This design was run with a modified .lib file in place of the original IHP SG13G2 PDK's. Gate delays, capacitances and power were changed (see the excerpt below), so these are not the results of the original IHP SG13G2. The PDK's .lef, .gds and wire RC files are unchanged.

**src/rtl/servo_pkg.sv**
```systemverilog
// Constants and types shared by the hobby-servo PWM generator and decoder.
package servo_pkg;

  localparam int unsigned CNT_W          = 16;
  localparam int unsigned FRAME_US       = 20000;
  localparam int unsigned NEUTRAL_US     = 1500;
  localparam int unsigned MIN_US_DEF     = 500;
  localparam int unsigned MAX_US_DEF     = 2500;
  localparam int unsigned TIMEOUT_US_DEF = 25000;
  localparam int unsigned CLK_F_DEF      = 25;

  typedef enum logic [1:0] {
    S_ARM,
    S_IDLE,
    S_HIGH
  } state_e;

  // Increment that sticks at all-ones instead of wrapping.
  function automatic logic [CNT_W-1:0] sat_inc(input logic [CNT_W-1:0] v);
    return (v == {CNT_W{1'b1}}) ? v : v + CNT_W'(1);
  endfunction

endpackage

```
**src/rtl/sync_edge.sv**
```systemverilog
// Two-flop synchroniser for an asynchronous input, plus registered rise/fall strobes.
module sync_edge #(
  parameter logic RST_VAL = 1'b0
) (
  input  logic clk,
  input  logic reset,
  input  logic i_async,
  output logic o_sync,
  output logic o_rise,
  output logic o_fall
);

  logic r_meta;
  logic r_sync;
  logic r_dly;
  logic r_rise;
  logic r_fall;

  always_ff @(posedge clk or posedge reset) begin
    if (reset) begin
      r_meta <= RST_VAL;
      r_sync <= RST_VAL;
      r_dly  <= RST_VAL;
      r_rise <= 1'b0;
      r_fall <= 1'b0;
    end else begin
      r_meta <= i_async;
      r_sync <= r_meta;
      r_dly  <= r_sync;
      r_rise <= r_sync & ~r_dly;
      r_fall <= ~r_sync & r_dly;
    end
  end

  assign o_sync = r_sync;
  assign o_rise = r_rise;
  assign o_fall = r_fall;

endmodule

```
**src/rtl/servo_pulse_decoder.sv**
```systemverilog
// Measures servo/RC pulse high time and frame period in microseconds,
// flags out-of-range pulses and loss of signal with a neutral failsafe.
module servo_pulse_decoder
  import servo_pkg::*;
#(
  parameter int unsigned CLK_F      = servo_pkg::CLK_F_DEF,
  parameter int unsigned MIN_US     = servo_pkg::MIN_US_DEF,
  parameter int unsigned MAX_US     = servo_pkg::MAX_US_DEF,
  parameter int unsigned NEUTRAL_US = servo_pkg::NEUTRAL_US,
  parameter int unsigned TIMEOUT_US = servo_pkg::TIMEOUT_US_DEF
) (
  input  logic             clk,
  input  logic             reset,
  input  logic             pwm_in,
  output logic [CNT_W-1:0] pulse_len,
  output logic             pulse_valid,
  output logic [CNT_W-1:0] period,
  output logic             range_err,
  output logic             signal_lost
);

  localparam int unsigned PRESC_W = (CLK_F > 1) ? $clog2(CLK_F) : 1;

  logic               w_sync;
  logic               w_rise;
  logic               w_fall;
  logic               w_tick;
  logic               w_timeout;
  logic               w_in_range;
  logic               w_abort;
  logic [CNT_W-1:0]   w_hi_eff;
  logic [CNT_W-1:0]   w_per_eff;

  logic [PRESC_W-1:0] r_presc;
  logic [CNT_W-1:0]   r_hi_cnt;
  logic [CNT_W-1:0]   r_per_cnt;
  logic [CNT_W-1:0]   r_pulse_len;
  logic [CNT_W-1:0]   r_period;
  logic               r_pulse_valid;
  logic               r_range_err;
  logic               r_signal_lost;
  logic               r_have_rise;
  state_e             r_state;

  // Synchroniser resets to "high" so a pulse in progress at reset release
  // cannot produce a spurious rise; the FSM waits in S_ARM for a real low.
  sync_edge #(
    .RST_VAL (1'b1)
  ) u_sync_edge (
    .clk     (clk),
    .reset   (reset),
    .i_async (pwm_in),
    .o_sync  (w_sync),
    .o_rise  (w_rise),
    .o_fall  (w_fall)
  );

  // Microsecond prescaler, re-phased on every rise.
  always_ff @(posedge clk or posedge reset) begin
    if (reset) begin
      r_presc <= '0;
    end else if (w_rise || w_tick) begin
      r_presc <= '0;
    end else begin
      r_presc <= r_presc + PRESC_W'(1);
    end
  end

  assign w_tick = (r_presc == PRESC_W'(CLK_F - 1));

  // Counter values including this cycle's tick, so N*CLK_F cycles reads as N.
  assign w_hi_eff   = w_tick ? sat_inc(r_hi_cnt)  : r_hi_cnt;
  assign w_per_eff  = w_tick ? sat_inc(r_per_cnt) : r_per_cnt;

  assign w_timeout  = w_tick && (r_per_cnt == CNT_W'(TIMEOUT_US - 1));
  assign w_in_range = (w_hi_eff >= CNT_W'(MIN_US)) && (w_hi_eff <= CNT_W'(MAX_US));
  assign w_abort    = (w_hi_eff == CNT_W'(MAX_US + 1));

  always_ff @(posedge clk or posedge reset) begin
    if (reset) begin
      r_state       <= S_ARM;
      r_pulse_len   <= CNT_W'(NEUTRAL_US);
      r_pulse_valid <= 1'b0;
      r_period      <= '0;
      r_range_err   <= 1'b0;
      r_signal_lost <= 1'b1;
      r_have_rise   <= 1'b0;
      r_hi_cnt      <= '0;
      r_per_cnt     <= '0;
    end else begin
      r_pulse_valid <= 1'b0;
      r_range_err   <= 1'b0;
      r_per_cnt     <= w_per_eff;

      if (r_state == S_HIGH) begin
        r_hi_cnt <= w_hi_eff;
      end

      if (w_rise) begin
        r_hi_cnt  <= '0;
        r_per_cnt <= '0;
      end

      // Timeout first; a valid pulse ending in the same cycle overrides it below.
      if (w_timeout) begin
        r_signal_lost <= 1'b1;
        r_pulse_len   <= CNT_W'(NEUTRAL_US);
        r_have_rise   <= 1'b0;
      end

      case (r_state)
        S_ARM: begin
          if (!w_sync) begin
            r_state <= S_IDLE;
          end
        end

        S_IDLE: begin
          if (w_rise) begin
            r_state     <= S_HIGH;
            r_have_rise <= 1'b1;
            if (r_have_rise) begin
              r_period <= w_per_eff;
            end
          end
        end

        S_HIGH: begin
          if (w_fall) begin
            r_state <= S_IDLE;
            if (w_in_range) begin
              r_pulse_len   <= w_hi_eff;
              r_pulse_valid <= 1'b1;
              r_signal_lost <= 1'b0;
            end else begin
              r_range_err <= 1'b1;
            end
          end else if (w_abort) begin
            r_range_err <= 1'b1;
            r_have_rise <= 1'b0;
            r_state     <= S_ARM;
          end
        end

        default: begin
          r_state <= S_ARM;
        end
      endcase
    end
  end

  assign pulse_len   = r_pulse_len;
  assign pulse_valid = r_pulse_valid;
  assign period      = r_period;
  assign range_err   = r_range_err;
  assign signal_lost = r_signal_lost;

endmodule

```
**config.mk**
```make
export PLATFORM = ihp-sg13g2
export DESIGN_NAME = servo_pulse_decoder
export DESIGN_NICKNAME = d
export VERILOG_FILES = /design/src/rtl/servo_pkg.sv /design/src/rtl/sync_edge.sv /design/src/rtl/servo_pulse_decoder.sv
export SDC_FILE = /design/constraint.sdc
export NUM_CORES = 1
export LEC_CHECK = 0
export BUFFER_PORTS_ARGS = -buffer_cell sg13g2_buf_2
export CORE_ASPECT_RATIO = 1.75
export CORE_UTILIZATION = 50
export CTS_BUF_LIST = sg13g2_buf_16
export CTS_CLUSTER_SIZE = 6
export DETAILED_ROUTE_END_ITERATION = 16
export LIB_FILES = /design/modified/sg13g2_stdcell_typ_1p20V_25C.lib
export PLACE_DENSITY = 0.81
export SLEW_MARGIN = 20
export SYNTH_ARGS = -nofsm -noshare
export SYNTH_HDL_FRONTEND = slang
export SYNTH_HIERARCHICAL = 1
export SYNTH_SLANG_ARGS = --single-unit
```
**constraint.sdc**
```tcl
create_clock -name clk -period 7 [get_ports clk]
set_input_delay 1.4 -clock clk [delete_from_list [all_inputs] [get_ports clk]]
set_output_delay 1.4 -clock clk [all_outputs]
set_load 0.05 [all_outputs]
```
**ihp-sg13g2_excerpts/config.mk**
```make
# Some lines of ihp-sg13g2/config.mk
# The design's config.mk overrides what is set with ?=.
export DONT_USE_CELLS += \
sg13g2_lgcp_1 \
sg13g2_sighold \
sg13g2_slgcp_1 \
sg13g2_dfrbp_2
export CORE_MARGIN ?= 17.5
export PLACE_DENSITY ?= 0.65
export MIN_ROUTING_LAYER    ?= Metal2
export MAX_ROUTING_LAYER    ?= Metal5
```
**ihp-sg13g2_excerpts/tech.lef**
```lef
# Some lines of ihp-sg13g2/lef/sg13g2_tech.lef
LAYER Metal2
  TYPE ROUTING ;
  DIRECTION VERTICAL ;
  PITCH 0.48 ;
  WIDTH 0.20 ;
END Metal2
LAYER Metal3
  TYPE ROUTING ;
  DIRECTION HORIZONTAL ;
  PITCH 0.42 ;
  WIDTH 0.20 ;
END Metal3
LAYER Metal4
  TYPE ROUTING ;
  DIRECTION VERTICAL ;
  PITCH 0.48 ;
  WIDTH 0.20 ;
END Metal4
LAYER Metal5
  TYPE ROUTING ;
  DIRECTION HORIZONTAL ;
  PITCH 0.42 ;
  WIDTH 0.20 ;
END Metal5
# Some lines of ihp-sg13g2/lef/sg13g2_stdcell.lef
SITE CoreSite
  CLASS CORE ;
  SIZE 0.48 BY 3.78 ;
END CoreSite
```
**ihp-sg13g2_excerpts/setRC.tcl**
```tcl
# Some lines of ihp-sg13g2/setRC.tcl
# Resistance in kohm and capacitance in pF, per um of wire. Final timing uses extracted values instead.
set_layer_rc -layer Metal2 -resistance 2.53519E-03 -capacitance 1.69121E-04
set_layer_rc -layer Metal3 -resistance 1.54329E-03 -capacitance 1.82832E-04
set_layer_rc -layer Metal4 -resistance 6.31424E-04 -capacitance 1.66454E-04
set_layer_rc -layer Metal5 -resistance 6.84051E-04 -capacitance 8.57431E-05
set_wire_rc -signal -resistance 2.07259E-03 -capacitance 1.73072E-04
set_wire_rc -clock -resistance 2.48603E-03 -capacitance 1.44812E-04
```
**ihp-sg13g2_excerpts/modified/cells.lib**
```liberty
/* modified .lib (not the original values) */
/* An excerpt, not the whole library; the values are the modified ones that the flow read. It holds,
   for a selection of cell families, the type with the most total area after synthesis (run 1). Some
   cells of the worst setup path after layout (run 1) are included. Some of that path's arcs have
   their delay table, with only the index points near the path's slews and loads. Of an arc's
   conditions, only those that set its delay on the path are kept. Further tables are examples, with
   their first few index points only. Everything else is left out. */
/* /design/modified/sg13g2_stdcell_typ_1p20V_25C.lib (modified) */
library (sg13g2_stdcell_typ_1p20V_25C) {
  delay_model : table_lookup;
  capacitive_load_unit (1,pf);
  leakage_power_unit : "1pW";
  time_unit : "1ns";
  voltage_unit : "1V";
  nom_voltage : 1.2;
  power_lut_template (POWER_7x7ds1) {
    variable_1 : input_transition_time;
    variable_2 : total_output_net_capacitance;
  }
  lu_table_template (TIMING_DELAY_7x7ds1) {
    variable_1 : input_net_transition;
    variable_2 : total_output_net_capacitance;
  }
  power_lut_template (passive_POWER_7x1ds1) {
    variable_1 : input_transition_time;
  }
  cell (sg13g2_a21oi_1) {
    area : 9.072;
    cell_leakage_power : 89.2921;
    pin (Y) {
      direction : "output";
      function : "!((A1*A2)+B1)";
      max_capacitance : 0.3;
      timing () {
        related_pin : "A1";
        timing_sense : negative_unate;
        timing_type : combinational;
        cell_rise (TIMING_DELAY_7x7ds1) {
          index_1 ("0.0186, 0.0966");
          index_2 ("0.001, 0.0234");
          values ( \
            "0.0586378, 0.223379", \
            "0.0908097, 0.263952" \
          );
        }
      }
      internal_power () {
        related_pin : "B1";
        rise_power (POWER_7x7ds1) {
          index_1 ("0.0186, 0.0966");
          index_2 ("0.001, 0.0234, 0.039");
          values ( \
            "0.00227092, 0.00272402, 0.00268222", \
            "0.00221073, 0.00247201, 0.00252065" \
          );
        }
      }
    }
    pin (A1) {
      direction : "input";
      capacitance : 0.00310434;
    }
    pin (A2) {
      direction : "input";
      capacitance : 0.00314097;
    }
    pin (B1) {
      direction : "input";
      capacitance : 0.00296464;
    }
  }
  cell (sg13g2_and2_1) {
    area : 9.072;
    cell_leakage_power : 110.088;
    pin (X) {
      direction : "output";
      function : "(A*B)";
      max_capacitance : 0.3;
      timing () {
        related_pin : "A";
        timing_sense : positive_unate;
        timing_type : combinational;
        cell_rise (TIMING_DELAY_7x7ds1) {
          index_1 ("0.0186, 0.0966, 0.174");
          index_2 ("0.001, 0.0234, 0.039");
          values ( \
            "0.0729272, 0.14859, 0.196664", \
            "0.108336, 0.18507, 0.233059", \
            "0.131572, 0.209215, 0.257453" \
          );
        }
      }
    }
    pin (A) {
      direction : "input";
      capacitance : 0.00287309;
    }
    pin (B) {
      direction : "input";
      capacitance : 0.00286582;
    }
  }
  cell (sg13g2_buf_1) {
    area : 7.2576;
    cell_leakage_power : 118.039;
    pin (X) {
      direction : "output";
      function : "A";
      max_capacitance : 0.3;
      timing () {
        related_pin : "A";
        timing_sense : positive_unate;
        timing_type : combinational;
        cell_fall (TIMING_DELAY_7x7ds1) {
          index_1 ("0.0966, 0.174, 0.3294");
          index_2 ("0.0234, 0.039, 0.0648");
          values ( \
            "0.135029, 0.168231, 0.222799", \
            "0.155291, 0.188596, 0.243309", \
            "0.18486, 0.218074, 0.272849" \
          );
        }
      }
    }
    pin (A) {
      direction : "input";
      capacitance : 0.00215022;
    }
  }
  cell (sg13g2_dfrbpq_1) {
    area : 48.9888;
    cell_leakage_power : 587.093;
    pin (Q) {
      direction : "output";
      function : "IQ";
      max_capacitance : 0.3;
      timing () {
        related_pin : "CLK";
        timing_sense : non_unate;
        timing_type : rising_edge;
        cell_rise (TIMING_DELAY_7x7ds1) {
          index_1 ("0.0186, 0.0966");
          index_2 ("0.0234, 0.039");
          values ( \
            "0.332334, 0.397308", \
            "0.389553, 0.454701" \
          );
        }
      }
    }
    pin (CLK) {
      direction : "input";
      capacitance : 0.00321283;
      internal_power () {
        rise_power (passive_POWER_7x1ds1) {
          index_1 ("0.0186, 0.0966, 0.174");
          values ( \
            "0.0086165, 0.00831519, 0.00833578" \
          );
        }
      }
    }
    pin (D) {
      direction : "input";
      capacitance : 0.00164676;
    }
    pin (RESET_B) {
      direction : "input";
      capacitance : 0.00590053;
    }
    ff (IQ,IQN) {
      clear : "RESET_B'";
      clocked_on : "CLK";
      next_state : "D";
    }
  }
  cell (sg13g2_inv_1) {
    area : 5.4432;
    cell_leakage_power : 93.2447;
    pin (Y) {
      direction : "output";
      function : "!(A)";
      max_capacitance : 0.3;
      timing () {
        related_pin : "A";
        timing_sense : negative_unate;
        timing_type : combinational;
        cell_rise (TIMING_DELAY_7x7ds1) {
          index_1 ("0.0186, 0.0966, 0.174");
          index_2 ("0.001, 0.0234, 0.039");
          values ( \
            "0.0285849, 0.118007, 0.17811", \
            "0.0553684, 0.177057, 0.239555", \
            "0.0687484, 0.223832, 0.293619" \
          );
        }
      }
    }
    pin (A) {
      direction : "input";
      capacitance : 0.00364166;
    }
  }
  cell (sg13g2_mux2_1) {
    area : 18.144;
    cell_leakage_power : 288.217;
    pin (X) {
      direction : "output";
      function : "(!S*A0)+(S*A1)";
      max_capacitance : 0.3;
      timing () {
        related_pin : "S";
        timing_sense : negative_unate;
        timing_type : combinational;
        when : "(A0 * !A1)";
        cell_fall (TIMING_DELAY_7x7ds1) {
          index_1 ("0.6408, 1.263, 2.5074");
          index_2 ("0.001, 0.0234, 0.039");
          values ( \
            "0.246944, 0.307668, 0.34115", \
            "0.303819, 0.365204, 0.39865", \
            "0.3799, 0.44281, 0.476417" \
          );
        }
      }
    }
    pin (A0) {
      direction : "input";
      capacitance : 0.00289177;
    }
    pin (A1) {
      direction : "input";
      capacitance : 0.00299999;
    }
    pin (S) {
      direction : "input";
      capacitance : 0.00525232;
    }
  }
  cell (sg13g2_nand2_1) {
    area : 7.2576;
    cell_leakage_power : 115.369;
    pin (Y) {
      direction : "output";
      function : "!(A*B)";
      max_capacitance : 0.3;
    }
    pin (A) {
      direction : "input";
      capacitance : 0.00251076;
    }
    pin (B) {
      direction : "input";
      capacitance : 0.00259096;
    }
  }
  cell (sg13g2_nand3_1) {
    area : 9.072;
    pin (Y) {
      direction : "output";
      function : "!(A*B*C)";
      max_capacitance : 0.3;
      timing () {
        related_pin : "C";
        timing_sense : negative_unate;
        timing_type : combinational;
        cell_fall (TIMING_DELAY_7x7ds1) {
          index_1 ("0.0966, 0.174, 0.3294");
          index_2 ("0.0234, 0.039, 0.0648");
          values ( \
            "0.212575, 0.301331, 0.447573", \
            "0.237674, 0.3276, 0.474166", \
            "0.280658, 0.375764, 0.525502" \
          );
        }
      }
    }
    pin (A) {
      direction : "input";
      capacitance : 0.0025054;
    }
    pin (B) {
      direction : "input";
      capacitance : 0.00261826;
    }
    pin (C) {
      direction : "input";
      capacitance : 0.00259188;
    }
  }
  cell (sg13g2_nor2_1) {
    area : 7.2576;
    cell_leakage_power : 126.044;
    pin (Y) {
      direction : "output";
      function : "!(A+B)";
      max_capacitance : 0.3;
      timing () {
        related_pin : "B";
        timing_sense : negative_unate;
        timing_type : combinational;
        cell_fall (TIMING_DELAY_7x7ds1) {
          index_1 ("0.174, 0.3294");
          index_2 ("0.001, 0.0234, 0.039");
          values ( \
            "0.093815, 0.26515, 0.340883", \
            "0.118455, 0.353561, 0.451166" \
          );
        }
      }
      internal_power () {
        related_pin : "B";
        rise_power (POWER_7x7ds1) {
          index_1 ("0.0186, 0.0966");
          index_2 ("0.001, 0.0234");
          values ( \
            "0.00193233, 0.00229375", \
            "0.00186016, 0.00207464" \
          );
        }
      }
    }
    pin (A) {
      direction : "input";
      capacitance : 0.00291905;
    }
    pin (B) {
      direction : "input";
      capacitance : 0.0028023;
    }
  }
  cell (sg13g2_nor2b_1) {
    area : 9.072;
    pin (Y) {
      direction : "output";
      function : "!(A+!B_N)";
      max_capacitance : 0.3;
      timing () {
        related_pin : "B_N";
        timing_sense : positive_unate;
        timing_type : combinational;
        cell_rise (TIMING_DELAY_7x7ds1) {
          index_1 ("0.0966, 0.174");
          index_2 ("0.001, 0.0234, 0.039");
          values ( \
            "0.181338, 0.407614, 0.562536", \
            "0.218421, 0.445009, 0.599874" \
          );
        }
      }
    }
    pin (A) {
      direction : "input";
      capacitance : 0.00280654;
    }
    pin (B_N) {
      direction : "input";
      capacitance : 0.00217529;
    }
  }
  cell (sg13g2_o21ai_1) {
    area : 9.072;
    cell_leakage_power : 154.501;
    pin (Y) {
      direction : "output";
      function : "!((A1+A2)*B1)";
      max_capacitance : 0.3;
      timing () {
        related_pin : "A1";
        timing_sense : negative_unate;
        timing_type : combinational;
        cell_rise (TIMING_DELAY_7x7ds1) {
          index_1 ("0.0186, 0.0966, 0.174");
          index_2 ("0.001, 0.0234, 0.039");
          values ( \
            "0.0815466, 0.272825, 0.4038", \
            "0.116325, 0.312359, 0.44368", \
            "0.138938, 0.346193, 0.477995" \
          );
        }
      }
    }
    pin (A1) {
      direction : "input";
      capacitance : 0.00333783;
    }
    pin (A2) {
      direction : "input";
      capacitance : 0.00330719;
    }
    pin (B1) {
      direction : "input";
      capacitance : 0.00317753;
    }
  }
  cell (sg13g2_or2_1) {
    area : 9.072;
    cell_leakage_power : 186.13;
    pin (X) {
      direction : "output";
      function : "(A+B)";
      max_capacitance : 0.3;
      timing () {
        related_pin : "A";
        timing_sense : positive_unate;
        timing_type : combinational;
        cell_rise (TIMING_DELAY_7x7ds1) {
          index_1 ("0.0186, 0.0966, 0.174");
          index_2 ("0.001, 0.0234");
          values ( \
            "0.0698947, 0.151703", \
            "0.115978, 0.198435", \
            "0.145696, 0.229231" \
          );
        }
      }
    }
    pin (A) {
      direction : "input";
      capacitance : 0.0029625;
    }
    pin (B) {
      direction : "input";
      capacitance : 0.00275654;
    }
  }
  cell (sg13g2_xnor2_1) {
    area : 14.5152;
    cell_leakage_power : 216.191;
    pin (Y) {
      direction : "output";
      function : "!(A^B)";
      max_capacitance : 0.3;
      timing () {
        related_pin : "A";
        timing_sense : non_unate;
        timing_type : combinational;
        cell_rise (TIMING_DELAY_7x7ds1) {
          index_1 ("0.0186, 0.0966");
          index_2 ("0.001, 0.0234, 0.039");
          values ( \
            "0.0533082, 0.182687, 0.27082", \
            "0.080299, 0.214211, 0.302701" \
          );
        }
      }
    }
    pin (A) {
      direction : "input";
      capacitance : 0.00505961;
    }
    pin (B) {
      direction : "input";
      capacitance : 0.00457948;
    }
  }
}
```
Results with the modified .lib:
Word-level counts from Yosys, hierarchy flattened
Index checks and enable logic that the tools add are counted.
{ "word_totals": {"reg_bits": 80, "input_bits": 3, "out_inout_bits": 35} }
{ "classes": {"add_sub_neg": 3, "n_lt_le_gt_ge": 2, "eq_ne": 10, "mux": 33, "bitwise": 4, "n_reduce_logical": 7} }
{ "op_table": {"columns": ["op", "count"], "rows": [
  ["2-to-1 mux 16 bit", 11],
  ["adder 16 x 1 -> 16 bit, second input constant", 2],
  ["equality test 16 bit, second input constant", 2],
  ["equality test 16 x 12 -> 1 bit, second input constant", 1],
  ["equality test 16 x 15 -> 1 bit, second input constant", 1],
  ["greater-or-equal comparator 16 x 9 -> 1 bit, second input constant", 1],
  ["<= comparator 16 x 12 -> 1 bit, second input constant", 1],
  ["2-to-1 mux 1 bit", 15],
  ["2-to-1 mux 2 bit", 4],
  ["one-hot mux 2 bit (3 select lines)", 1],
  ["AND reduction 3 bit", 2],
  ["adder 5 x 1 -> 5 bit, second input constant", 1],
  ["equality test 5 bit, second input constant", 1],
  ["2-to-1 mux 5 bit", 1],
  ["!= test 3 x 2 -> 1 bit, second input constant", 1],
  ["AND 1 bit", 2],
  ["equality test 2 x 1 -> 1 bit, second input constant", 1],
  ["equality test 2 bit, second input constant", 1],
  ["logical AND 1 bit", 2],
  ["logical NOT 2 bit", 1],
  ["!= test 2 x 1 -> 1 bit, second input constant", 1],
  ["!= test 2 bit, second input constant", 1],
  ["NOT 1 bit", 2],
  ["one-hot mux 1 bit (2 select lines)", 1],
  ["2 further kinds", 2]
]} }

Longest topological paths before layout
Gate-level depths: netlist (run 1).
{ "logic_depth": {"word_depth": 8, "mapped_depth": 12} }

By module
The synthesis (run 1) kept the hierarchy.
{ "modules_own_cells": {"columns": ["mod", "instances", "cells_each", "area_per_inst_um2"], "rows": [
  ["servo_pulse_decoder", 1, 450, 7373.6],
  ["sync_edge", 1, 10, 286.7]
]} }

Worst setup path after synthesis (run 1)
OpenSTA, ideal clock, no wires.
{ "synth_timing": {"path_kind": "reg-to-reg", "from": "reg r_presc[3]", "to": "reg r_pulse_len[2] (netlist: pulse_len[2])", "setup_time_ns": 0.178, "t_arrival_ns": 2.154, "required_time_ns": 6.822, "setup_slack_ns": 4.668, "stages_incl_launch_ff": 11, "n_path_buf": 3, "synth_period_minus_slack_ns": 2.332, "cell_sequence": "dfrbpq_1 > nor2b_1 > nand3_1 > buf_2 > nor4_2 > mux2_1 > nor4_2 > nor2_1 > buf_4 > buf_16 > mux2_1"} }
{ "synth_via": {"elab_chain_cells": 7, "word_cells_on_any_way": 10, "cone_classes": "order compare: 2; eq/ne: 1; mux: 5; reduce/logical: 2"} }
{ "synth_lines": {"columns": ["element", "line", "source"], "rows": [
  ["from (decl)", "servo_pulse_decoder.sv:34", "logic [PRESC_W-1:0] r_presc;"],
  ["from (signal assigned)", "servo_pulse_decoder.sv:65", "r_presc <= r_presc + PRESC_W'(1);"],
  ["equality test 5 bit *", "servo_pulse_decoder.sv:69", "assign w_tick = (r_presc == PRESC_W'(CLK_F - 1));"],
  ["2-to-1 mux 16 bit", "servo_pulse_decoder.sv:72", "assign w_hi_eff = w_tick ? sat_inc(r_hi_cnt) : r_hi_cnt;"],
  ["greater-or-equal comparator 16 x 9 -> 1 bit / <= comparator 16 x 12 -> 1 bit (equally long branches)", "servo_pulse_decoder.sv:76", "assign w_in_range = (w_hi_eff >= CNT_W'(MIN_US)) && (w_hi_eff <= CNT_W'(MAX_US));"],
  ["logical AND 1 bit", "servo_pulse_decoder.sv:76", null],
  ["2-to-1 mux 16 bit", "servo_pulse_decoder.sv:131", "if (w_in_range) begin"],
  ["2-to-1 mux 16 bit", "servo_pulse_decoder.sv:129", "if (w_fall) begin"],
  ["2-to-1 mux 16 bit *", "servo_pulse_decoder.sv:111", "case (r_state)"],
  ["to (signal assigned)", "servo_pulse_decoder.sv:82", "r_pulse_len <= CNT_W'(NEUTRAL_US);"],
  ["to (signal assigned)", "servo_pulse_decoder.sv:107", "r_pulse_len <= CNT_W'(NEUTRAL_US);"],
  ["to (signal assigned)", "servo_pulse_decoder.sv:132", "r_pulse_len <= w_hi_eff;"],
  ["to (decl)", "servo_pulse_decoder.sv:37", "logic [CNT_W-1:0] r_pulse_len;"]
]} }
Every way passes the cells marked *; elsewhere a longest branch is shown, timed or not.
A chain may end at the register's enable or synchronous reset.

Worst setup path in the final report (run 1)
{ "layout_timing": {"from": "reg r_presc[3]", "to": "reg r_pulse_len[6] (netlist: pulse_len[6])"} }
The elaborated chain is that of the path after synthesis.

The excerpt's cells in the synthesized netlist (run 1)
{ "synth_cells_by_type": {"columns": ["cell_type", "count", "total_area_um2"], "rows": [
  ["dfrbpq_1", 80, 3919.1],
  ["nor2_1", 63, 457.2],
  ["a21oi_1", 37, 335.7],
  ["mux2_1", 17, 308.4],
  ["nand2_1", 30, 217.7],
  ["and2_1", 23, 208.7],
  ["buf_1", 22, 159.7],
  ["o21ai_1", 17, 154.2],
  ["inv_1", 28, 152.4],
  ["xnor2_1", 10, 145.2],
  ["nand3_1", 13, 117.9],
  ["nor2b_1", 8, 72.6],
  ["or2_1", 8, 72.6],
  ["other types (23)", 104, 1339.0],
  ["total", 460, 7660.3]
]} }

Cell delays on the worst setup path of the routed design (run 1)
With extracted wires. A load is pins plus wire; the timer also models wire resistance, so a delay can differ from the table's value at that load.
{ "layout_path_start": {"path_kind": "reg-to-reg", "launch_clock_arrival_ns": 0.1924} }
{ "layout_arcs": {"columns": ["cell_type", "arc", "edge_in_out", "wire_delay_in_ns", "in_slew_ns", "fanout", "load_pF", "arc_delay_ns"], "rows": [
  ["dfrbpq_1", "CLK -> Q", "rise -> rise", 0.0000, 0.0227, 6, 0.0248, 0.3411],
  ["nor2b_1", "B_N -> Y", "rise -> rise", 0.0004, 0.1600, 2, 0.0082, 0.2849],
  ["nand3_1", "C -> Y", "rise -> fall", 0.0001, 0.1774, 8, 0.0437, 0.3549],
  ["nor4_2", "A -> Y", "fall -> rise", 0.0010, 0.3596, 7, 0.0398, 0.7337],
  ["mux2_1", "S -> X", "rise -> fall", 0.0004, 0.6703, 2, 0.0105, 0.2754],
  ["nor4_2", "A -> Y", "fall -> rise", 0.0001, 0.0562, 2, 0.0077, 0.2816],
  ["nor2_1", "B -> Y", "rise -> fall", 0.0001, 0.2438, 4, 0.0179, 0.2558],
  ["buf_1", "A -> X", "fall -> fall", 0.0001, 0.1921, 7, 0.0435, 0.2010],
  ["mux2_1", "S -> X", "fall -> rise", 0.0010, 0.1335, 1, 0.0047, 0.1564]
]} }
{ "layout_path_end": {"t_arrival_ns": 3.0802, "required_time_ns": 7.0180, "setup_slack_ns": 3.9378} }

Results with the modified .lib:
==> results.toml, run 1 <==
[hold_path]
holdPathEnd = "u_sync_edge/o_sync$_DFF_PP1_"
holdCritPathClass = "flip-flop to flip-flop"
whs_path_depth = 0
worstHoldStart = "u_sync_edge/r_meta$_DFF_PP1_"

[placement]
dp_hpwl_um = 10500
placed_cells = 495
globalplace.congestion = 0.468
port-buffer-count = 37

[clocking]
cts_setup_buffers = 0
cts_root_buf = "buf_16"
clk_latency_ns = 0.21
tritoncts = "built"
numCtsBuffers = 17
cts_resized = 0
htreeDepth = 4
clock_sinks = 80
hold_buffers = 0
clk_pin_slew_ns = 0.02
ctsLongestPathBuffers = 2

[power]
total_power_w = 0.00112
seqPwrFrac_pct = 50.4
p_int_w = 0.000833
p_leak_nw = 452
clkPwrFrac_pct = 35.4
switching_share_pct = 25.9
p_switching_w = 0.000291
pwr-share-comb_pct = 14.2
powerDensity_nw_per_um2 = 130
ir_drop_mv = 1.38

[layout]
final_cells = 512
drive_gt1_share_pct = 12.9
fin_nets = 517
nFillCells = 785
syn2layout_area_growth_pct = 12.9
fin_util_pct = 58.5
num_antenna_cells = 0

[synthesis]
synth_common_cells = "80 x dfrbpq_1, 63 x nor2_1, 37 x a21oi_1, 30 x nand2_1, 28 x inv_1"
netlist_area_um2 = 7660
synthTopCellsByArea = "dfrbpq_1 51%, nor2_1 6.0%, a21oi_1 4.4%"
synth.top_cell.area_share_pct = 51.2
syn-num-nets = 463
synthCells = 460
seq_area_frac_synth_pct = 51.2
yosysUniqueCellTypes = 36
yosysWarnings = 4
yosysTopAreaCell = "dfrbpq_1"
syn_avg_cell_area_um2 = 16.7
synth-main-ff-cell = "dfrbpq_1"
ys_seq_elements = 80
yosysMostFrequentCell = "dfrbpq_1"

[floorplan]
num_rows = 42
tap_cells = 0
die_h_um = 199
start_util_pct = 51.8
coreArea_um2 = 14800
die_w_um = 129
io_pins = 38
dieArea_um2 = 25600

[worst_setup_path]
crit_type = "flip-flop to flip-flop"
slowest_delay_ns = 0.73
crit_start = "r_presc[3]$_DFF_PP0_"
critPathLaunchType = "flip-flop"
cp_num_buf_inv = 1
r2r-start = "r_presc[3]$_DFF_PP0_"
crit_fanout = 8
crit_arrival_ns = 3.08
cp-end-kind = "flip-flop"
critPathSlowestCell = "nor4_2"
path_delay_family = "simple AND/OR/NAND/NOR gates"
cp.required_ns = 7.02
r2r_end = "pulse_len[6]$_DFF_PP1_"
crit_path_cell_trace = "nor2b_1, nand3_1, nor4_2, mux2_1, nor4_2, nor2_1, buf_1, mux2_1"
worstRegToRegCells = 8
r2r_slack_ns = 3.94

[sta]
fin_crit_ns = 3.06
rsz0062_at_grt = "false"
period_share_pct = 43.7
clock_skew_ns = 0.0250
slew-limit-headroom_pct = 72.9
timing.fmax_ghz = 0.327
fanout_violations = 1
finalMaxSlewViolations = 0
worst_pin_slew_ns = 0.679
hold_viol_final = 0
setup_viol = 0
tns_ns = 0

[global_route]
grt_max_degree = 17
grt_pass1_vias = 3247
antenna_found_initial = 0
grt_usage_pct = 7.69
grt_pass1_wl_um = 21700
gr-total-overflow = 0

[drt]
drc = 0
post_drt_via_cell_ratio = 6.55
first_pass_iters = 4
ant_nets = 0
routed_wirelength_um = 13300
drtIter0Drc = 253
wl_per_cell_um = 26.0
vias = 3353

[run_status]
violations = "max-fanout violations"
outcome = "finished, violations left"

[job]
cap_viol_max_count = 0
==> logic make-up after synthesis <==
kind of cell              Yosys count  synth area share [%]
AOI/OAI and AO/OA                  68                  8.83
xor gates and xnor gates           20                  3.79
DFF                                80                  51.2
buffers and inverters              64                  6.73
and+or+nand+nor                   211                  25.5
muxes                              17                  4.03
==> cell type report <==
class / instances / area [µm²] / share of cell area, %
Sequential cell: 80 / 3920 / 45.3
Multi-Input combinational cell: 316 / 3230 / 37.3
Timing Repair Buffer: 70 / 575 / 6.65
Clock buffer: 17 / 771 / 8.91
Inverter: 29 / 160 / 1.85
==> state kept, by name, indices dropped and copies added, names as in the netlist, 2 cells and up <==
signal / cells
r_state: 2
r_hi_cnt: 16
period: 16
r_presc: 5
r_per_cnt: 16
pulse_len: 16
==> through the flow <==
stage	hold slack (ns)	setup slack (ns)	cell area (µm²)
finish	0.295	3.94	8650
global route	0.312	3.72	8650
CTS	0.297	3.99	8650
detailed placement	0.288	4.00	7880
global placement	0.282	4.09	7880
floorplan	0.280	3.03	7660
==> power groups by stage <==
stage	logic [W]	clock network (W)	registers (W)
floorplan	0.0000630	0	0.000628
global placement	0.000160	0	0.000569
detailed placement	0.000165	0	0.000569
CTS	0.000163	0.000404	0.000568
global route	0.000176	0.000420	0.000573
finish	0.000160	0.000398	0.000567
==> metal layers <==
| layer | vias to the layer above | wire (µm) | track usage [%] |
|---|---|---|---|
| Metal3 | 140 | 4700 | 9.62 |
| Metal4 | 0 | 983 | 0.269 |
| Metal5 | - | 0 | 0 |
| Metal1 | 1715 | - | - |
| Metal2 | 1498 | 7650 | 22.2 |
==> placed cells by master (no fill, tap or decap), types with 2 or more instances in the layout <==
cell type	Yosys	final
o21ai_1	17	17
and2_1	23	23
nor2b_1	8	8
nand2_1	30	30
inv_1	28	28
dfrbpq_1	80	80
and4_1	6	6
nor2b_2	2	2
or2_1	8	8
a21oi_1	37	37
a221oi_1	7	7
buf_16	1	17
a21o_1	5	5
nand4_1	9	9
xor2_1	10	10
buf_1	22	33
nor3_1	15	15
nand2b_1	5	5
a22oi_1	2	2
mux2_1	17	17
nor4_1	6	6
buf_2	6	37
and3_1	8	8
or4_1	5	5
nor2_1	63	63
xnor2_1	10	10
nand3_1	13	13
nor4_2	5	5
==> worst reg2reg max path: stages (launching register included) <==
cell and delay, ns:
dfrbpq_1 0.34, nor2b_1 0.29, nand3_1 0.35, nor4_2 0.73, mux2_1 0.28, nor4_2 0.28, nor2_1 0.26, buf_1 0.20
mux2_1 0.16
==> worst max-delay path by stage <==
| stage | to | slack, ns | depth (start not counted) |
|---|---|---|---|
| floorplan | period[0]$_DFFE_PP0P_ | 3.03 | 1 |
| global placement | pulse_len[14]$_DFF_PP0_ | 4.09 | 7 |
| global route | pulse_len[6]$_DFF_PP1_ | 3.72 | 8 |
| detailed placement | pulse_len[6]$_DFF_PP1_ | 4.00 | 8 |
| CTS | pulse_len[6]$_DFF_PP1_ | 3.99 | 8 |
| finish | pulse_len[6]$_DFF_PP1_ | 3.94 | 8 |
Power figures use the tool's default switching activity.
==> run 2, diff against run 1 <==
Settings changed: ABC_AREA set to 1.
Clock period 7 ns to 2.95 ns, I/O delays scaled along.
Results with the modified .lib:
==> results.toml, run 2 <==
[synthesis]
yosysWarnings = 4
synth_common_cells = "184 x nand2_1, 120 x inv_1, 80 x dfrbpq_1, 31 x nand3_1"
synth-main-ff-cell = "dfrbpq_1"
synthCells = 569
yosysTopAreaCell = "dfrbpq_1"
seq_area_frac_synth_pct = 49.7
synthTopCellsByArea = "dfrbpq_1 50%, nand2_1 17%, inv_1 8.3%"
synth.top_cell.area_share_pct = 49.7
syn-num-nets = 572
netlist_area_um2 = 7880
yosysMostFrequentCell = "nand2_1"
yosysUniqueCellTypes = 23
syn_avg_cell_area_um2 = 13.8
ys_seq_elements = 80

[worst_setup_path]
cp.required_ns = 2.97
crit_arrival_ns = 2.52
crit_fanout = 8
crit_path_cell_trace = "inv_4, nand3_1, inv_1, nand2_1, nor2_1, nand2_2, buf_1, nand2_1, nand2_1, inv_1, nand2_1, inv_1, nand2b_1, nand2b_1, nand4_1, buf_1, nand2b_1, inv_1"
critPathSlowestCell = "dfrbpq_1"
cp-end-kind = "flip-flop"
crit_type = "flip-flop to flip-flop"
critPathLaunchType = "flip-flop"
slowest_delay_ns = 0.30

[global_route]
grt_max_degree = 17
antenna_found_initial = 0
gr-total-overflow = 0
grt_pass1_vias = 3441
grt_usage_pct = 7.62
grt_pass1_wl_um = 22100

[power]
powerDensity_nw_per_um2 = 249
p_leak_nw = 482
ir_drop_mv = 2.26

[layout]
final_cell_mix = "184 x nand2_1, 119 x inv_1, 80 x dfrbpq_1, 37 x buf_2, 31 x nand3_1"
drive_gt1_share_pct = 12.2
nFillCells = 802
num_antenna_cells = 0
syn2layout_area_growth_pct = 14.3
layout_commonest_cell = "nand2_1"
seq_area_um2 = 3920
multiInputGateArea_um2 = 3030
final_cells = 637
fin_nets = 642

[floorplan]
dieArea_um2 = 26100
tap_cells = 0
start_util_pct = 51.3
io_pins = 38
die_h_um = 201
die_w_um = 130
coreArea_um2 = 15400
num_rows = 43

[hold_path]
holdCritPathClass = "flip-flop to flip-flop"

[clocking]
cts_setup_buffers = 0
hold_buffers = 0
clk_latency_ns = 0.20
cts_resized = 0
numCtsBuffers = 17
clock_sinks = 80
clk_pin_slew_ns = 0.02
tritoncts = "built"
htreeDepth = 4
ctsLongestPathBuffers = 2
cts_root_buf = "buf_16"

[drt]
drtIter0Drc = 234
wl_per_cell_um = 21.1
drc = 0
post_drt_via_cell_ratio = 5.76
ant_nets = 0
vias = 3666
routed_wirelength_um = 13400
first_pass_iters = 4

[sta]
fin_crit_ns = 2.50
rsz0062_at_grt = "false"
setup_viol = 0
timing.fmax_ghz = 0.401
tns_ns = 0
worst_pin_slew_ns = 0.384
clock_skew_ns = 0.00399
slew-limit-headroom_pct = 84.7
fanout_violations = 1
finalMaxSlewViolations = 0
layout_setup_ws_ns = 0.454
hold_viol_final = 0
period_share_pct = 84.6

[placement]
port-buffer-count = 37
globalplace.congestion = 0.460
dp_hpwl_um = 11000
place_ws_ns = 0.501
placed_cells = 620

[job]
cap_viol_max_count = 0

[run_status]
violations = "max-fanout violations"
outcome = "finished, violations left"
-- run 2: changes by cell type in the layout (fill, tap and decap cells not counted), moves of 18 or more --
cell	delta
inv_1	+91
nor2_1	-50
nand3_1	+18
a21oi_1	-37
and2_1	-23
nand2_1	+154
-- run 2: final timing paths --
kind | start | cells past startpoint | slack [ns] | end
worst min-delay path | u_sync_edge/r_meta$_DFF_PP1_ | 0 | 0.29 | u_sync_edge/o_sync$_DFF_PP1_
worst min register to register | u_sync_edge/r_meta$_DFF_PP1_ | 0 | 0.29 | u_sync_edge/o_sync$_DFF_PP1_
min in group asynchronous | reset | 2 | 0.81 | r_per_cnt[3]$_DFF_PP0_
max in group asynchronous | reset | 4 | 1.57 | r_per_cnt[6]$_DFF_PP0_
worst max register to register | r_presc[2]$_DFF_PP0_ | 18 | 0.45 | pulse_len[15]$_DFF_PP0_
worst max-delay path | r_presc[2]$_DFF_PP0_ | 18 | 0.45 | pulse_len[15]$_DFF_PP0_
-- run 2: report_power, final --
| group | switching (W) | total, W | internal (W) |
|---|---|---|---|
| Sequential | 0.0000132 | 0.00119 | 0.00117 |
| Combinational | 0.0000840 | 0.000118 | 0.0000334 |
| Clock | 0.000338 | 0.000936 | 0.000598 |
-- run 2: layout make-up --
type | count | share of cell area, %
timing repair buffer | 67 | 6.15
sequential | 80 | 43.5
clock buffer | 17 | 8.56
multi-input combinational | 344 | 33.7
inverter | 129 | 8.08
-- run 2: per-layer routing --
| metal | up-vias | GRT usage [%] | routed length (µm) |
|---|---|---|---|
| Metal1 | 1938 | - | - |
| Metal2 | 1607 | 24.4 | 8370 |
| Metal5 | - | 0 | 0 |
| Metal3 | 121 | 8.40 | 4310 |
| Metal4 | 0 | 0.185 | 758 |
-- run 2: logic make-up after synthesis --
family,after synthesis,synth area share (%)
and+or+nand+nor,295,30.6
buffers and inverters,145,11.8
DFF,80,49.7
AOI/OAI and AO/OA,25,2.92
muxes,13,2.99
xor gates and xnor gates,11,2.03
-- run 2: through the flow --
stage	util (%)	cell area [µm²]	total power, W	hold slack (ns)
6_report	58.6	9000	0.00224	0.294
5_1_grt	58.6	9000	0.00231	0.297
4_1_cts	58.6	9000	0.00226	0.296
3_5_place_dp	53.6	8230	0.00131	0.286
3_3_place_gp	53.6	8230	0.00131	0.283
2_1_floorplan	-	7880	0.00128	0.280
-- run 2: critical path, delay by kind of cell, from the launching register on --
kind	cells	cell delay [ns]
buffers and inverters	7	0.70
AND/OR/NAND/NOR	11	1.33
flip-flops	1	0.30
==> run 3, diff against run 2 <==
Clock period 2.95 ns to 2.55 ns, I/O delays scaled along.
Results with the modified .lib:
==> results.toml, run 3 (synthesis results as in run 2) <==
[placement]
globalplace.congestion = 0.459
port-buffer-count = 37
dp_hpwl_um = 10900
placed_cells = 628

[worst_setup_path]
crit_arrival_ns = 2.31
crit_fanout = 8
cp.required_ns = 2.56
crit_type = "flip-flop to flip-flop"
crit_path_cell_trace = "inv_2, nand2b_1, inv_1, nand2_2, nor2_2, nand2_2, buf_1, nand2_1, nand3_1, nand2b_1, nand2b_1, nand2_1, inv_1, buf_1, nand4_1, nand2_1"
slowest_delay_ns = 0.29
cp_num_buf_inv = 5
worstRegToRegCells = 16
crit_cells = 16
cp-end-kind = "flip-flop"
critPathLaunchType = "flip-flop"
path_delay_family = "simple AND/OR/NAND/NOR gates"
critPathSlowestCell = "dfrbpq_1"

[power]
p_int_w = 0.00209
total_power_w = 0.00260
seqPwrFrac_pct = 52.9
p_switching_w = 0.000507
pwr-share-comb_pct = 5.4
p_leak_nw = 479
ir_drop_mv = 2.15
switching_share_pct = 19.5
clkPwrFrac_pct = 41.7
powerDensity_nw_per_um2 = 285

[layout]
syn2layout_area_growth_pct = 15.7
final_cell_mix = "183 x nand2_1, 117 x inv_1, 80 x dfrbpq_1, 41 x buf_2, 35 x buf_1"
layout_commonest_cell = "nand2_1"
drive_gt1_share_pct = 13.6
num_antenna_cells = 0
fin_util_pct = 59.3
fin_nets = 652
final_cells = 647

[drt]
routed_wirelength_um = 13500
first_pass_iters = 4
post_drt_via_cell_ratio = 5.80
drtIter0Drc = 297
vias = 3751
ant_nets = 0
drc = 0
wl_per_cell_um = 20.9

[sta]
slew-limit-headroom_pct = 81.4
finalMaxSlewViolations = 0
tns_ns = 0
timing.fmax_ghz = 0.435
worst_pin_slew_ns = 0.466
hold_viol_final = 0
clock_skew_ns = 0.00773
fanout_violations = 1
rsz0062_at_grt = "false"
period_share_pct = 90.1
setup_viol = 0
fin_crit_ns = 2.30
holdWs_ns = 0.300

[run_status]
outcome = "finished, violations left"
violations = "max-fanout violations"

[clocking]
hold_buffers = 0
cts_root_buf = "buf_16"
tritoncts = "built"
htreeDepth = 4
numCtsBuffers = 17
ctsLongestPathBuffers = 2
clock_sinks = 80
clk_pin_slew_ns = 0.02
clk_latency_ns = 0.20

[global_route]
grt_max_degree = 17
grt_pass1_vias = 3411
grt_pass1_wl_um = 21600
antenna_found_initial = 0
grt_usage_pct = 7.44
gr-total-overflow = 0

[floorplan]
coreArea_um2 = 15400
die_w_um = 130
tap_cells = 0
num_rows = 43
start_util_pct = 51.3
die_h_um = 201
dieArea_um2 = 26100
io_pins = 38

[job]
cap_viol_max_count = 0

[hold_path]
whs_path_depth = 0
holdCritPathClass = "flip-flop to flip-flop"
[run 3: cell count changes in the layout (fill, tap and decap cells not counted), sizes merged]
cell  delta
buf     +10
[run 3: area by class of cell]
| cell class | instances | area (µm²) |
|---|---|---|
| multi-input cells | 344 | 3040 |
| inverters | 129 | 731 |
| fillers | 797 | 6250 |
| clock buffers | 17 | 771 |
| flip-flops and latches | 80 | 3920 |
| repair buffers | 77 | 650 |
[run 3: path summary, 6_finish.rpt]
path                                                end  slack (ns)                    startpoint
setup / recovery                 pulse_len[6]$_DFF_PP1_        0.25          r_presc[0]$_DFF_PP0_
min in group asynchronous      r_hi_cnt[15]$_DFFE_PP0P_        0.67                         reset
hold reg to reg            u_sync_edge/o_sync$_DFF_PP1_        0.30  u_sync_edge/r_meta$_DFF_PP1_
max in group asynchronous        pulse_len[7]$_DFF_PP1_        1.29                         reset
setup reg to reg                 pulse_len[6]$_DFF_PP1_        0.25          r_presc[0]$_DFF_PP0_
hold / removal             u_sync_edge/o_sync$_DFF_PP1_        0.30  u_sync_edge/r_meta$_DFF_PP1_
[run 3: what timing repair did]
item | 4_1_cts | 5_1_grt
resized for setup | 0 | 5
setup endpoints to repair | 0 | 20
setup buffers | 0 | 2
[run 3: stage by stage]
stage	setup WS (ns)	instance area [µm²]
3_3_place_gp	0.201	8310
2_1_floorplan	0.563	7880
3_5_place_dp	0.148	8310
6_report	0.253	9120
4_1_cts	0.133	9080
5_1_grt	0.0194	9120
[run 3: routing by layer]
metal / vias to the layer above / GRT usage [%] / wire [µm]
Metal4: 0 / 0.0925 / 1030
Metal2: 1652 / 24.1 / 8180
Metal5: - / 0 / 0
Metal1: 1945 / - / -
Metal3: 154 / 8.04 / 4280
[run 3: worst register-to-register path, stage delays in order, from the launching register on]
cell and delay (ns):
dfrbpq_1 0.29, inv_2 0.06, nand2b_1 0.13, inv_1 0.16
nand2_2 0.12, nor2_2 0.17, nand2_2 0.15, buf_1 0.14
nand2_1 0.10, nand3_1 0.11, nand2b_1 0.09, nand2b_1 0.05
nand2_1 0.05, inv_1 0.13, buf_1 0.17, nand4_1 0.16
nand2_1 0.05
[run 3: power groups by stage]
stage	clock network, W	logic (W)	registers, W
floorplan	0	0.000103	0.00138
global placement	0	0.000131	0.00138
detailed placement	0	0.000137	0.00138
CTS	0.00110	0.000138	0.00137
global route	0.00115	0.000157	0.00138
finish	0.00108	0.000139	0.00137
